`src/rtl/reg_op_arbiter.sv`:
```
// reg_op_arbiter: shares a funsel-controlled register bank among NReq requesters.
// Define REG_ARB_ROUND_ROBIN_EN for round-robin arbitration; default is fixed priority (lowest index wins).
module reg_op_arbiter #(
  parameter  int NBits = 4,
  parameter  int NRegs = 4,
  parameter  int NReq  = 4,
  localparam int SelW  = (NRegs > 1) ? $clog2(NRegs) : 1
) (
  input  logic                  clk,
  input  logic                  reset,
  input  logic [NReq-1:0]       req,
  input  logic [2*NReq-1:0]     req_funsel,
  input  logic [SelW*NReq-1:0]  req_sel,
  input  logic [NBits*NReq-1:0] req_data,
  input  logic [4*NReq-1:0]     req_count,
  output logic [NReq-1:0]       gnt,
  output logic                  done,
  output logic [NRegs-1:0]      reg_e,
  output logic [1:0]            reg_funsel,
  output logic [NBits-1:0]      reg_i
);

  localparam int IdxW = (NReq > 1) ? $clog2(NReq) : 1;

  typedef enum logic {IDLE, BUSY} state_t;

  typedef enum logic [1:0] {
    FS_CLEAR = 2'b00,
    FS_LOAD  = 2'b01,
    FS_DEC   = 2'b10,
    FS_INC   = 2'b11
  } funsel_t;

  state_t           state_q, state_d;
  logic [3:0]       remain_q, remain_d;
  logic [NReq-1:0]  gnt_d;
  logic             done_d;
  logic [NRegs-1:0] reg_e_d;
  logic [1:0]       reg_funsel_d;
  logic [NBits-1:0] reg_i_d;

`ifdef REG_ARB_ROUND_ROBIN_EN
  // Index where the next search begins: one past the last winner.
  logic [IdxW-1:0]  rr_ptr_q, rr_ptr_d;
`endif

  logic             win_found;
  logic [IdxW-1:0]  win_idx;
  funsel_t          win_fs;
  logic [SelW-1:0]  win_sel;
  logic [NBits-1:0] win_data;
  logic [3:0]       win_cnt;
  logic [3:0]       win_eff;
  logic [NRegs-1:0] win_sel_oh;

  // Winner selection over the current request vector.
  always_comb begin
    // NOTE: every variable gets a default before any branch so no latch is inferred.
    win_found = 1'b0;
    win_idx   = '0;
`ifdef REG_ARB_ROUND_ROBIN_EN
    for (int i = 0; i < NReq; i++) begin
      if (!win_found && req[(int'(rr_ptr_q) + i) % NReq]) begin
        win_found = 1'b1;
        win_idx   = IdxW'((int'(rr_ptr_q) + i) % NReq);
      end
    end
`else
    for (int i = NReq - 1; i >= 0; i--) begin
      if (req[i]) begin
        win_found = 1'b1;
        win_idx   = IdxW'(i);
      end
    end
`endif
  end

  // Operand extraction and effective repeat count for the winner.
  always_comb begin
    win_fs   = funsel_t'(req_funsel[int'(win_idx)*2 +: 2]);
    win_sel  = req_sel[int'(win_idx)*SelW +: SelW];
    win_data = req_data[int'(win_idx)*NBits +: NBits];
    win_cnt  = req_count[int'(win_idx)*4 +: 4];

    win_eff = 4'd1;
    unique case (win_fs)
      FS_CLEAR, FS_LOAD: win_eff = 4'd1;
      FS_DEC, FS_INC:    win_eff = (win_cnt == 4'd0) ? 4'd1 : win_cnt;
      default:           win_eff = 4'd1;
    endcase

    // An index beyond the bank matches no bit, so the bank sees no enable.
    win_sel_oh = '0;
    for (int r = 0; r < NRegs; r++) begin
      win_sel_oh[r] = (win_sel == SelW'(r));
    end
  end

  // Next-state and next-output logic; every output is registered below.
  always_comb begin
    state_d      = state_q;
    remain_d     = remain_q;
    gnt_d        = gnt;
    done_d       = 1'b0;
    reg_e_d      = reg_e;
    reg_funsel_d = reg_funsel;
    reg_i_d      = reg_i;
`ifdef REG_ARB_ROUND_ROBIN_EN
    rr_ptr_d     = rr_ptr_q;
`endif

    unique case (state_q)
      IDLE: begin
        if (win_found) begin
          state_d      = BUSY;
          remain_d     = win_eff;
          gnt_d        = {{(NReq-1){1'b0}}, 1'b1} << win_idx;
          reg_e_d      = win_sel_oh;
          reg_funsel_d = win_fs;
          reg_i_d      = win_data;
`ifdef REG_ARB_ROUND_ROBIN_EN
          rr_ptr_d     = (win_idx == IdxW'(NReq - 1)) ? '0 : win_idx + 1'b1;
`endif
        end else begin
          gnt_d        = '0;
          reg_e_d      = '0;
          reg_funsel_d = 2'b00;
          reg_i_d      = '0;
        end
      end

      BUSY: begin
        if (remain_q <= 4'd1) begin
          state_d      = IDLE;
          remain_d     = 4'd0;
          done_d       = 1'b1;
          gnt_d        = '0;
          reg_e_d      = '0;
          reg_funsel_d = 2'b00;
          reg_i_d      = '0;
        end else begin
          remain_d = remain_q - 4'd1;
        end
      end

      default: begin
        state_d = IDLE;
      end
    endcase
  end

  // Reset clears outputs at once, abandoning any operation without a done pulse.
  always_ff @(posedge clk or posedge reset) begin
    if (reset) begin
      state_q    <= IDLE;
      remain_q   <= 4'd0;
      gnt        <= '0;
      done       <= 1'b0;
      reg_e      <= '0;
      reg_funsel <= 2'b00;
      reg_i      <= '0;
`ifdef REG_ARB_ROUND_ROBIN_EN
      rr_ptr_q   <= '0;
`endif
    end else begin
      // NOTE: non-blocking assignments keep every register sampling pre-edge values.
      state_q    <= state_d;
      remain_q   <= remain_d;
      gnt        <= gnt_d;
      done       <= done_d;
      reg_e      <= reg_e_d;
      reg_funsel <= reg_funsel_d;
      reg_i      <= reg_i_d;
`ifdef REG_ARB_ROUND_ROBIN_EN
      rr_ptr_q   <= rr_ptr_d;
`endif
    end
  end

endmodule
```
`config.mk`:
```
export PLATFORM = asap7
export DESIGN_NAME = reg_op_arbiter
export DESIGN_NICKNAME = d
export VERILOG_FILES = /design/src/rtl/reg_op_arbiter.sv
export SDC_FILE = /design/constraint.sdc
export NUM_CORES = 1
export LEC_CHECK = 0
export ABC_CLOCK_PERIOD_IN_PS = 155
export BUFFER_PORTS_ARGS = -buffer_cell BUFx2_ASAP7_75t_R
export CORE_MARGIN = 1
export CORE_UTILIZATION = 46
export CORNER = BC
export DETAILED_ROUTE_END_ITERATION = 7
export HOLD_SLACK_MARGIN = 8.0
export PLACE_DENSITY = 0.9
export SLEW_MARGIN = 20
export SYNTH_ARGS = -nofsm -noshare
export SYNTH_HDL_FRONTEND = slang
export SYNTH_SLANG_ARGS = --single-unit
```
`constraint.sdc`:
```
# times in ps, capacitances in fF
create_clock -name clk -period 155 [get_ports clk]
set_input_delay 7.75 -clock clk [delete_from_list [all_inputs] [get_ports clk]]
set_output_delay 7.75 -clock clk [all_outputs]
set_load 2 [all_outputs]
```
`asap7_excerpts/config.mk`:
```
# Some lines of asap7/config.mk
# The design's config.mk overrides what is set with ?=.
export DONT_USE_CELLS          = *x1p*_ASAP7* *xp*_ASAP7*
export DONT_USE_CELLS          += SDF* ICG*
export MIN_ROUTING_LAYER       ?= M2
export MIN_CLK_ROUTING_LAYER   ?= M4
export MAX_ROUTING_LAYER       ?= M7
```
`asap7_excerpts/tech.lef`:
```
# Some lines of asap7/lef/asap7_tech_1x_201209.lef
LAYER M2
  TYPE ROUTING ;
  DIRECTION HORIZONTAL ;
  WIDTH 0.018 ;
  PITCH 0.045 0.036 ;
END M2
LAYER M3
  TYPE ROUTING ;
  DIRECTION VERTICAL ;
  PITCH 0.036 ;
  WIDTH 0.018 ;
END M3
LAYER M4
  TYPE ROUTING ;
  DIRECTION HORIZONTAL ;
  PITCH 0.048 ;
  WIDTH 0.024 ;
END M4
LAYER M5
  TYPE ROUTING ;
  DIRECTION VERTICAL ;
  PITCH 0.048 ;
  WIDTH 0.024 ;
END M5
LAYER M6
  TYPE ROUTING ;
  DIRECTION HORIZONTAL ;
  PITCH 0.064 ;
  WIDTH 0.032 ;
END M6
LAYER M7
  TYPE ROUTING ;
  DIRECTION VERTICAL ;
  PITCH 0.064 ;
  WIDTH 0.032 ;
  TYPE ROUTING ;
  DIRECTION VERTICAL ;
END M7
# Some lines of asap7/lef/asap7sc7p5t_28_R_1x_220121a.lef
SITE asap7sc7p5t
  CLASS CORE ;
  SIZE 0.054 BY 0.270 ;
END asap7sc7p5t
```
`asap7_excerpts/setRC.tcl`:
```
# Some lines of asap7/setRC.tcl
# Resistance in kohm and capacitance in fF, per um of wire. Final timing uses extracted values instead.
set_layer_rc -layer M2 -resistance 4.62311E-02 -capacitance 1.84542E-01
set_layer_rc -layer M3 -resistance 3.63251E-02 -capacitance 1.53955E-01
set_layer_rc -layer M4 -resistance 2.03083E-02 -capacitance 1.89434E-01
set_layer_rc -layer M5 -resistance 1.93005E-02 -capacitance 1.71593E-01
set_layer_rc -layer M6 -resistance 1.18619E-02 -capacitance 1.76146E-01
set_layer_rc -layer M7 -resistance 1.25311E-02 -capacitance 1.47030E-01
set_wire_rc -signal -resistance 3.23151E-02 -capacitance 1.73323E-01
set_wire_rc -clock -resistance 5.13971E-02 -capacitance 1.44549E-01
```
`asap7_excerpts/cells.lib`:
```
/* Excerpt of the cell library that the flow read, with its values unchanged. Cells: for some kinds
   of gate, the type with the most total area after synthesis (run 1). It also covers part of the
   worst setup path after layout (run 1). Delay tables are given for some arcs of that path, cut to
   the rows and columns near its slews and loads. Of an arc's conditions, only those that set its
   delay on the path are kept. All files have the units and conditions of the first. Everything else
   is left out. */
/* asap7/lib/NLDM/asap7sc7p5t_AO_RVT_FF_nldm_211120.lib.gz */
library (asap7sc7p5t_AO_RVT_FF_nldm_211120) {
  delay_model : table_lookup;
  capacitive_load_unit (1,ff);
  leakage_power_unit : "1pW";
  time_unit : "1ps";
  voltage_unit : "1V";
  input_threshold_pct_fall : 50;
  input_threshold_pct_rise : 50;
  nom_temperature : 0;
  nom_voltage : 0.77;
  output_threshold_pct_fall : 50;
  output_threshold_pct_rise : 50;
  slew_lower_threshold_pct_fall : 10;
  slew_lower_threshold_pct_rise : 10;
  slew_upper_threshold_pct_fall : 90;
  slew_upper_threshold_pct_rise : 90;
  operating_conditions (PVT_0P77V_0C) {
    process : 1;
    temperature : 0;
    voltage : 0.77;
  }
  cell (AO21x1_ASAP7_75t_R) {
    area : 0.08748;
    leakage_power () {
      value : 82.0151;
    }
    pin (Y) {
      direction : output;
      function : "(A1 * A2) + (B)";
    }
    pin (A1) {
      direction : input;
      capacitance : 0.620008;
      rise_capacitance : 0.620008;
      fall_capacitance : 0.611597;
    }
    pin (A2) {
      direction : input;
      capacitance : 0.634173;
      rise_capacitance : 0.634173;
      fall_capacitance : 0.634001;
    }
    pin (B) {
      direction : input;
      capacitance : 0.634463;
      rise_capacitance : 0.626818;
      fall_capacitance : 0.634463;
    }
  }
}
/* asap7/lib/NLDM/asap7sc7p5t_INVBUF_RVT_FF_nldm_220122.lib.gz */
library (asap7sc7p5t_INVBUF_RVT_FF_nldm_211120) {
  cell (BUFx6f_ASAP7_75t_R) {
    area : 0.1458;
    leakage_power () {
      value : 260.93;
    }
    pin (Y) {
      direction : output;
      function : "A";
    }
    pin (A) {
      direction : input;
      capacitance : 1.33316;
      rise_capacitance : 1.33316;
      fall_capacitance : 1.32962;
    }
  }
  cell (INVx1_ASAP7_75t_R) {
    area : 0.04374;
    leakage_power () {
      value : 32.6162;
    }
    pin (Y) {
      direction : output;
      function : "!A";
    }
    pin (A) {
      direction : input;
      capacitance : 0.683716;
      rise_capacitance : 0.683678;
      fall_capacitance : 0.683716;
    }
  }
}
/* asap7/lib/NLDM/asap7sc7p5t_OA_RVT_FF_nldm_211120.lib.gz */
library (asap7sc7p5t_OA_RVT_FF_nldm_211120) {
  lu_table_template (delay_template_7x7_x1) {
    variable_1 : input_net_transition;
    variable_2 : total_output_net_capacitance;
  }
  cell (OA21x2_ASAP7_75t_R) {
    area : 0.10206;
    leakage_power () {
      value : 118.393;
    }
    pin (Y) {
      direction : output;
      function : "(A1 * B) + (A2 * B)";
    }
    pin (A1) {
      direction : input;
      capacitance : 0.618357;
      rise_capacitance : 0.61012;
      fall_capacitance : 0.618357;
    }
    pin (A2) {
      direction : input;
      capacitance : 0.64849;
      rise_capacitance : 0.64849;
      fall_capacitance : 0.648421;
    }
    pin (B) {
      direction : input;
      capacitance : 0.636321;
      rise_capacitance : 0.636321;
      fall_capacitance : 0.629252;
    }
  }
  cell (OAI22x1_ASAP7_75t_R) {
    area : 0.1458;
    pin (Y) {
      direction : output;
      function : "(!A1 * !A2) + (!B1 * !B2)";
      timing () {
        related_pin : "B2";
        timing_sense : negative_unate;
        timing_type : combinational;
        when : "(A1 * A2 * !B1)";
        cell_rise (delay_template_7x7_x1) {
          index_1 ("5, 10, 20");
          index_2 ("0.72, 1.44");
          values ( \
            "9.09198, 10.9648", \
            "10.5679, 12.4544", \
            "13.3828, 15.5821" \
          );
        }
      }
    }
    pin (A1) {
      direction : input;
      capacitance : 1.19764;
      rise_capacitance : 1.18129;
      fall_capacitance : 1.19764;
    }
    pin (A2) {
      direction : input;
      capacitance : 1.33519;
      rise_capacitance : 1.33519;
      fall_capacitance : 1.33423;
    }
    pin (B1) {
      direction : input;
      capacitance : 1.10439;
      rise_capacitance : 1.10301;
      fall_capacitance : 1.10439;
    }
    pin (B2) {
      direction : input;
      capacitance : 1.24926;
      rise_capacitance : 1.24926;
      fall_capacitance : 1.23281;
    }
  }
}
/* asap7/lib/NLDM/asap7sc7p5t_SIMPLE_RVT_FF_nldm_211120.lib.gz */
library (asap7sc7p5t_SIMPLE_RVT_FF_nldm_250407) {
  lu_table_template (delay_template_7x7) {
    variable_1 : input_net_transition;
    variable_2 : total_output_net_capacitance;
  }
  cell (NAND2x2_ASAP7_75t_R) {
    area : 0.1458;
    pin (Y) {
      direction : output;
      function : "(!A) + (!B)";
      timing () {
        related_pin : "A";
        timing_sense : negative_unate;
        timing_type : combinational;
        cell_fall (delay_template_7x7) {
          index_1 ("5, 10");
          index_2 ("1.44, 2.88, 5.76");
          values ( \
            "5.64315, 7.15703, 10.1113", \
            "6.47203, 8.15721, 11.1602" \
          );
        }
      }
    }
    pin (A) {
      direction : input;
      capacitance : 2.09909;
      rise_capacitance : 2.09909;
      fall_capacitance : 2.03619;
    }
    pin (B) {
      direction : input;
      capacitance : 2.22176;
      rise_capacitance : 2.21795;
      fall_capacitance : 2.22176;
    }
  }
  cell (OR3x1_ASAP7_75t_R) {
    area : 0.08748;
    pin (Y) {
      direction : output;
      function : "(A) + (B) + (C)";
      timing () {
        related_pin : "A";
        timing_sense : positive_unate;
        timing_type : combinational;
        cell_fall (delay_template_7x7) {
          index_1 ("5, 10");
          index_2 ("0.72, 1.44, 2.88");
          values ( \
            "17.9991, 20.5635, 24.8166", \
            "19.2306, 21.7854, 26.045" \
          );
        }
      }
    }
    pin (A) {
      direction : input;
      capacitance : 0.653695;
      rise_capacitance : 0.653695;
      fall_capacitance : 0.652467;
    }
    pin (B) {
      direction : input;
      capacitance : 0.613187;
      rise_capacitance : 0.60146;
      fall_capacitance : 0.613187;
    }
    pin (C) {
      direction : input;
      capacitance : 0.646268;
      rise_capacitance : 0.633163;
      fall_capacitance : 0.646268;
    }
  }
}
/* asap7/lib/NLDM/asap7sc7p5t_SEQ_RVT_FF_nldm_220123.lib */
library (asap7sc7p5t_SEQ_RVT_FF_nldm_220123) {
  lu_table_template (delay_template_7x7) {
    variable_1 : input_net_transition;
    variable_2 : total_output_net_capacitance;
  }
  cell (DFFASRHQNx1_ASAP7_75t_R) {
    area : 0.37908;
    leakage_power () {
      value : 190.671;
    }
    pin (QN) {
      direction : output;
      function : "IQN";
      timing () {
        related_pin : "CLK";
        timing_sense : non_unate;
        timing_type : rising_edge;
        cell_rise (delay_template_7x7) {
          index_1 ("10, 20, 40, 80");
          index_2 ("2.88, 5.76, 11.52");
          values ( \
            "47.8334, 57.5094, 74.0094", \
            "50.5411, 60.2201, 76.7139", \
            "54.4694, 64.1477, 80.6348", \
            "59.6159, 69.2883, 85.7843" \
          );
        }
      }
    }
    pin (CLK) {
      direction : input;
      capacitance : 0.503152;
      rise_capacitance : 0.503152;
      fall_capacitance : 0.502958;
    }
    pin (D) {
      direction : input;
      capacitance : 0.623429;
      rise_capacitance : 0.623429;
      fall_capacitance : 0.620511;
    }
    pin (RESETN) {
      direction : input;
      capacitance : 0.802909;
      rise_capacitance : 0.802909;
      fall_capacitance : 0.800303;
    }
    pin (SETN) {
      direction : input;
      capacitance : 1.16446;
      rise_capacitance : 1.16211;
      fall_capacitance : 1.16446;
    }
    ff (IQN,IQNN) {
      clear : "!SETN";
      clocked_on : "CLK";
      next_state : "!D";
      preset : "!RESETN";
    }
  }
}
```
Cells and area after synthesis (run 1), for the excerpt's cell types
cells by type
  cell              count  total area (um2)
  DFFASRHQNx1       20     7.582
  OA21x2            16     1.633
  AO21x1            14     1.225
  INVx1             22     0.962
  BUFx6f            5      0.729
  OAI22x1           4      0.583
  OR3x1             4      0.350
  NAND2x2           1      0.146
  other types (26)  82     9.929
  total             168    23.138

Slew, load and delay along the final worst setup path (run 1)
Loads are pin plus wire capacitance. Wire resistance can move a delay away from a plain table lookup.

start of the path
  path kind = flip-flop to flip-flop
  launch clock arrival = 34.0 ps

arc by arc
  cell         pins       edges         input wire delay (ps)  slew at the input (ps)  fanout  output load (fF)  arc delay (ps)  output arrival (ps)
  DFFASRHQNx1  CLK -> QN  rise -> rise  0.0                    23.8                    6       5.89              60.9            94.9
  BUFx6f       A -> Y     rise -> rise  1.1                    45.7                    2       3.09              19.5            115.4
  NAND2x2      A -> Y     rise -> fall  0.3                    7.8                     2       1.51              6.2             121.9
  OR3x1        A -> Y     fall -> fall  0.1                    9.2                     2       1.32              21.1            143.1
  OA22x2       B1 -> Y    fall -> fall  0.1                    11.9                    2       2.67              22.5            165.7
  OAI22x1      B2 -> Y    fall -> rise  0.3                    12.0                    1       0.88              11.5            177.6

end of the path
  data arrival time = 177.7 ps
  data required time = 176.7 ps
  path slack = -1.0 ps

==> results.cfg, run 1 <==
[clocking]
cts.sinks = 20
cts.clk_slew.worst_paths_ps = 24
cts_htree_levels = 1
cts_root_buf = BUFx2
numCtsBuffers = 3
cts_buffer_depth = 2
cts_tree = built
worstSkewPairLatency_ps = 34

[sta]
hold_violations = 0
rsz0062_at_grt = true
setup_viol = 4
relSlewSlack = 0.618
worstMarginPinSlew_ps = 122
fmax_mhz = 6410
report.final.slew_viol_count = 0
period_share = 1.01
setup_ws_ps = -0.955
post-route-min-period_ps = 156
finClkSkew_ps = 2.25

[final_layout]
n_antenna_cell = 0
area_growth_pct = 40.7
drive_gt1_frac = 0.560
fin_cells = 334
nets = 340

[routing]
num_vias = 2190
via_per_inst = 6.56
drc = 0
dr.first_iter.drc_count = 81
drt.antenna.violating_nets = 0
routed_wl_um = 568
first_pass_iters = 4
wl_per_cell_um = 1.70

[pwr]
power_uw = 1060
p_leak_uw = 0.0160
irDropWorstVdd_v = 0.00633
powerDensity_nw_per_um2 = 32400

[placement]
place_inst = 309
dpl.hpwl_um = 456
io_buffers = 68
place_congestion = 0.513

[worst_setup_path]
reg2reg_depth = 5
cp_slowest_cell = DFFASRHQNx1
critPathMaxFanout = 6
critPathCaptureType = flip-flop
regToRegStartpoint = state_q
worstPathCellList = BUFx6f > NAND2x2 > OR3x1 > OA22x2 > OAI22x1
cpPeakStageDelay_ps = 61
arrival_ps = 178
worstSetupStartpointType = flip-flop
cp.required_ps = 177
cp-startpoint = state_q
crit_type = flip-flop to flip-flop

[floorplan]
core_area_um2 = 47.4
die_height_um = 9.09
dieWidth_um = 9.09
fp.dieArea_um2 = 82.7
initial_core_util = 0.488
io_pins = 69
fp-row-count = 25

[run]
drv_cap = 0

[logic_synthesis]
yosys-top-cells-area = DFFASRHQNx1, OA21x2, AO21x1, AO221x1, AO211x2
synth_largest_area_cell = DFFASRHQNx1
synth_common_cells = INVx1, DFFASRHQNx1, OA21x2
synthArstFlopShare = 1.00
synth_cells = 168
synth_cell_type_count = 34
syn_avg_cell_area_um2 = 0.138
ys_seq_area_frac = 0.328
synth_most_common_cell = INVx1
syn-cell-area_um2 = 23.1
synth_top_flop_cell = DFFASRHQNx1
ys_ff_latch = 20
yosysWarnings = 1
synth_top_area_frac = 0.328

[grt]
grt_usage = 0.0889
grt_pass1_wl_um = 909
grt_pass1_vias = 2171
gr-total-overflow = 0
grt_max_degree = 21

[status]
outcome = finished with violations
violations = setup timing

[worst_hold_path]
hp-start = req_count[7]
hold_depth = 4
hp-class = primary input to flip-flop
## registers in the layout (all words and copies together) (netlist names)
| name | cells |
|---|---|
| reg_e | 4 |
| done | 1 |
| reg_i | 4 |
| remain_q | 4 |
| reg_funsel | 2 |
| state_q | 1 |
| gnt | 4 |
## layout by cell type (no fill, tap or decap), types with 4 or more instances in the layout
cell type    instances
OA21x2              16
AO211x2              5
OA22x2               4
BUFx2               90
AO21x1              14
INVx1               22
OAI22x1              4
BUFx3               17
OR2x2                7
TIEHIx1             20
AND2x2               6
AOI21x1              5
OR3x1                4
AO221x1              8
DFFASRHQNx1         20
AND3x1               5
AO32x1              10
## metrics by stage
| step | setup TNS (ps) | setup slack, ps | util | area [µm²] | hold slack, ps |
|---|---|---|---|---|---|
| 2_1_floorplan | -0.908 | -0.908 | - | 24.0 | 20.8 |
| 3_3_place_gp | -3.26 | -1.41 | 0.646 | 30.6 | 32.3 |
| 3_5_place_dp | -6.12 | -2.21 | 0.646 | 30.6 | 32.5 |
| 4_1_cts | 0 | 0.169 | 0.684 | 32.4 | 9.75 |
| 5_1_grt | -11.6 | -2.91 | 0.687 | 32.6 | 9.78 |
| 6_report | -3.26 | -0.955 | 0.687 | 32.6 | 10.0 |
## worst max-delay path, delay by kind of cell (launching register included)
kind / cells / cell delay, ps
flip-flops: 1 / 61
AO/OA/AOI/OAI: 2 / 34
AND/OR/NAND/NOR: 2 / 27
buffers and inverters: 1 / 19
## final cells by class
| cell class | instances | area, µm² |
|---|---|---|
| Multi-Input combinational cell | 111 | 13.1 |
| Sequential cell | 20 | 7.58 |
| Timing Repair Buffer | 106 | 8.12 |
| Clock buffer | 3 | 0.219 |
| Fill cell | 210 | 14.8 |
| Tie cell | 20 | 0.875 |
| Inverter | 24 | 1.20 |
| Tap cell | 50 | 1.46 |
## power by group
part           switching, µW  internal, µW  total (µW)
clock                   58.3          26.6        84.9
sequential              54.3           280         334
combinational            301           335         637
## cells by family (layout without fill, tap and decap cells)
logic type / Yosys count / count (layout) / synth area share
and+or+nand+nor: 36 / 36 / 0.146
AOI/OAI and AO/OA: 75 / 75 / 0.418
DFF: 20 / 20 / 0.328
other: 1 / 20 / 0.00189
buffers and inverters: 36 / 133 / 0.106
## per-layer routing
| layer | track usage | share of wire | vias to the layer above | routed length, µm |
|---|---|---|---|---|
| M1 | - | - | 830 | - |
| M2 | 0.172 | 0.29 | 1100 | 164 |
| M3 | 0.174 | 0.47 | 223 | 269 |
| M4 | 0.0440 | 0.17 | 37 | 97 |
| M5 | 0.0460 | 0.065 | 0 | 37 |
| M6 | 0 | 0 | 0 | 0 |
| M7 | 0 | 0 | - | 0 |
## final timing paths
path,end,slack [ps]
setup / recovery,reg_e[1],-1
hold / removal,remain_q[3],10
setup reg to reg,reg_e[1],-1
hold reg to reg,reg_e[3],39
max in group asynchronous,reg_funsel[0],123
min in group asynchronous,reg_e[0],11
## what timing repair did
action,4_1_cts,5_1_grt
endpoints found under the hold margin,32,0
hold buffers,19,0
gates resized for setup,0,1
setup endpoints to repair,4,5
setup buffers,2,1
pin swaps,4,2
Note: power is estimated with default switching activity, not from simulation.
==> run 2: changes to the inputs <==
--- a/config.mk
+++ b/config.mk
@@ -7,12 +7,14 @@
 export LEC_CHECK = 0
 export ABC_CLOCK_PERIOD_IN_PS = 155
 export BUFFER_PORTS_ARGS = -buffer_cell BUFx2_ASAP7_75t_R
+export CELL_PAD_IN_SITES_DETAIL_PLACEMENT = 0
+export CELL_PAD_IN_SITES_GLOBAL_PLACEMENT = 1
 export CORE_MARGIN = 1
-export CORE_UTILIZATION = 46
+export CORE_UTILIZATION = 35
 export CORNER = BC
 export DETAILED_ROUTE_END_ITERATION = 7
 export HOLD_SLACK_MARGIN = 8.0
-export PLACE_DENSITY = 0.9
+export PLACE_DENSITY = 0.89
 export SLEW_MARGIN = 20
 export SYNTH_ARGS = -nofsm -noshare
 export SYNTH_HDL_FRONTEND = slang
==> results.cfg, run 2 (synthesis results as in run 1) <==
[sta]
period_share = 0.973
rsz0062_at_grt = false
worstMarginPinSlew_ps = 120
report.final.slew_viol_count = 0
setup_viol = 0
relSlewSlack = 0.626
fmax_mhz = 6630
hold_violations = 0
finClkSkew_ps = 2.45
setup_ws_ps = 4.17
whs_ps = 8.48
final.setup.tns_ps = 0
post-route-min-period_ps = 151

[worst_setup_path]
arrival_ps = 174
cp.required_ps = 178
crit_type = flip-flop to flip-flop
r2r_end = reg_i[1]
worstSetupStartpointType = flip-flop
reg2reg_slack_ps = 4
critPathCaptureType = flip-flop
critPathMaxFanout = 12
crit_path_end = reg_i[1]
worstPathCellList = BUFx6f > AOI21x1 > BUFx3 > AO32x1 > BUFx2
cp_slowest_cell = DFFASRHQNx1
regToRegStartpoint = state_q
cp-startpoint = state_q
reg2reg_depth = 5
cpPeakStageDelay_ps = 47

[floorplan]
die_height_um = 10.1
fp-row-count = 29
core_area_um2 = 63.4
dieWidth_um = 10.1
initial_core_util = 0.365
io_pins = 69
fp.dieArea_um2 = 103

[clocking]
cts_root_buf = BUFx2
cts_buffer_depth = 2
cts_htree_levels = 1
worstSkewPairLatency_ps = 35
numCtsBuffers = 3
post_cts_resized = 0
cts.clk_slew.worst_paths_ps = 27
cts.sinks = 20
cts_tree = built

[final_layout]
register_area_um2 = 7.58
fillerInstances = 365
n_antenna_cell = 0
final_cell_mix = BUFx2, INVx1, DFFASRHQNx1, TIEHIx1, BUFx3
fin_cells = 345
nets = 342
area_growth_pct = 42.5
drive_gt1_frac = 0.561
utilization = 0.520
final_common_cell = BUFx2
multi_input_area_um2 = 13.0

[status]
outcome = finished clean

[run]
drv_cap = 0

[routing]
routed_wl_um = 549
dr.first_iter.drc_count = 61
first_pass_iters = 2
drc = 0
drt.antenna.violating_nets = 0
num_vias = 2098
via_per_inst = 6.08
wl_per_cell_um = 1.59

[grt]
grt_usage = 0.0678
gr-total-overflow = 0
grt_pass1_vias = 2082
grt_max_degree = 21
grt_pass1_wl_um = 888

[pwr]
powerDensity_nw_per_um2 = 31800
p_leak_uw = 0.0161
irDropWorstVdd_v = 0.00602

[placement]
io_buffers = 68
place_inst = 320
dpl.hpwl_um = 457
post-place-ws_ps = -0.187
place_congestion = 0.520

[worst_hold_path]
hp-class = primary input to flip-flop
## run 2: changes by cell type in the layout (fill, tap and decap cells not counted)
cell     before  now
BUFx3        17   19
NAND2x1       3    4
NAND2x2       2    1
INVx3         0    1
## run 2: worst min-delay path by stage
| stage | start | to | slack, ps | cells after the start |
|---|---|---|---|---|
| floorplan | reset | done | 21 | 1 |
| global placement | reg_e[3] | reg_e[3] | 39 | 1 |
| detailed placement | reg_e[1] | reg_e[1] | 39 | 1 |
| CTS | req_data[11] | reg_i[3] | 8 | 4 |
| global route | req_data[11] | reg_i[3] | 8 | 4 |
| finish | req_data[11] | reg_i[3] | 8 | 4 |
## run 2: critical path: cells and delay by family (launching register included)
kind / cells / cell delay (ps)
AOI/OAI and AO/OA: 2 / 37
buffers and inverters: 3 / 54
DFF: 1 / 47
## run 2: report_power, final
group          internal, µW  total (µW)  switching, µW
Sequential              280         328           48.3
Clock                  30.1        94.5           64.4
Combinational           329         625            296
## run 2: what timing repair did
item,CTS,global route
setup buffers,0,2
hold buffers,19,0
endpoints found under the setup margin,0,2
endpoints found under the hold margin,32,0
## run 2: cell type report
cell class / count / area share
Multi-Input combinational cell: 111 / 0.396
Timing Repair Buffer: 108 / 0.252
Sequential cell: 20 / 0.230
Tap cell: 58 / 0.0513
Inverter: 24 / 0.0363
Tie cell: 20 / 0.0265
Clock buffer: 3 / 0.00663
Clock inverter: 1 / 0.00221
## run 2: metrics by stage
step,area [µm²],power (µW)
after floorplan,24.0,763
after global placement,31.1,921
after detailed placement,31.1,925
after CTS,32.8,1040
after global routing,33.0,1090
final,33.0,1050
## run 2: layer usage
| layer | part of all wire | global-route usage | wire length (µm) | vias up |
|---|---|---|---|---|
| M1 | - | - | - | 835 |
| M2 | 0.36 | 0.141 | 198 | 1078 |
| M3 | 0.45 | 0.129 | 245 | 147 |
| M4 | 0.12 | 0.0264 | 65 | 38 |
| M5 | 0.071 | 0.0363 | 39 | 0 |
| M6 | 0 | 0 | 0 | 0 |
| M7 | 0 | 0 | 0 | - |
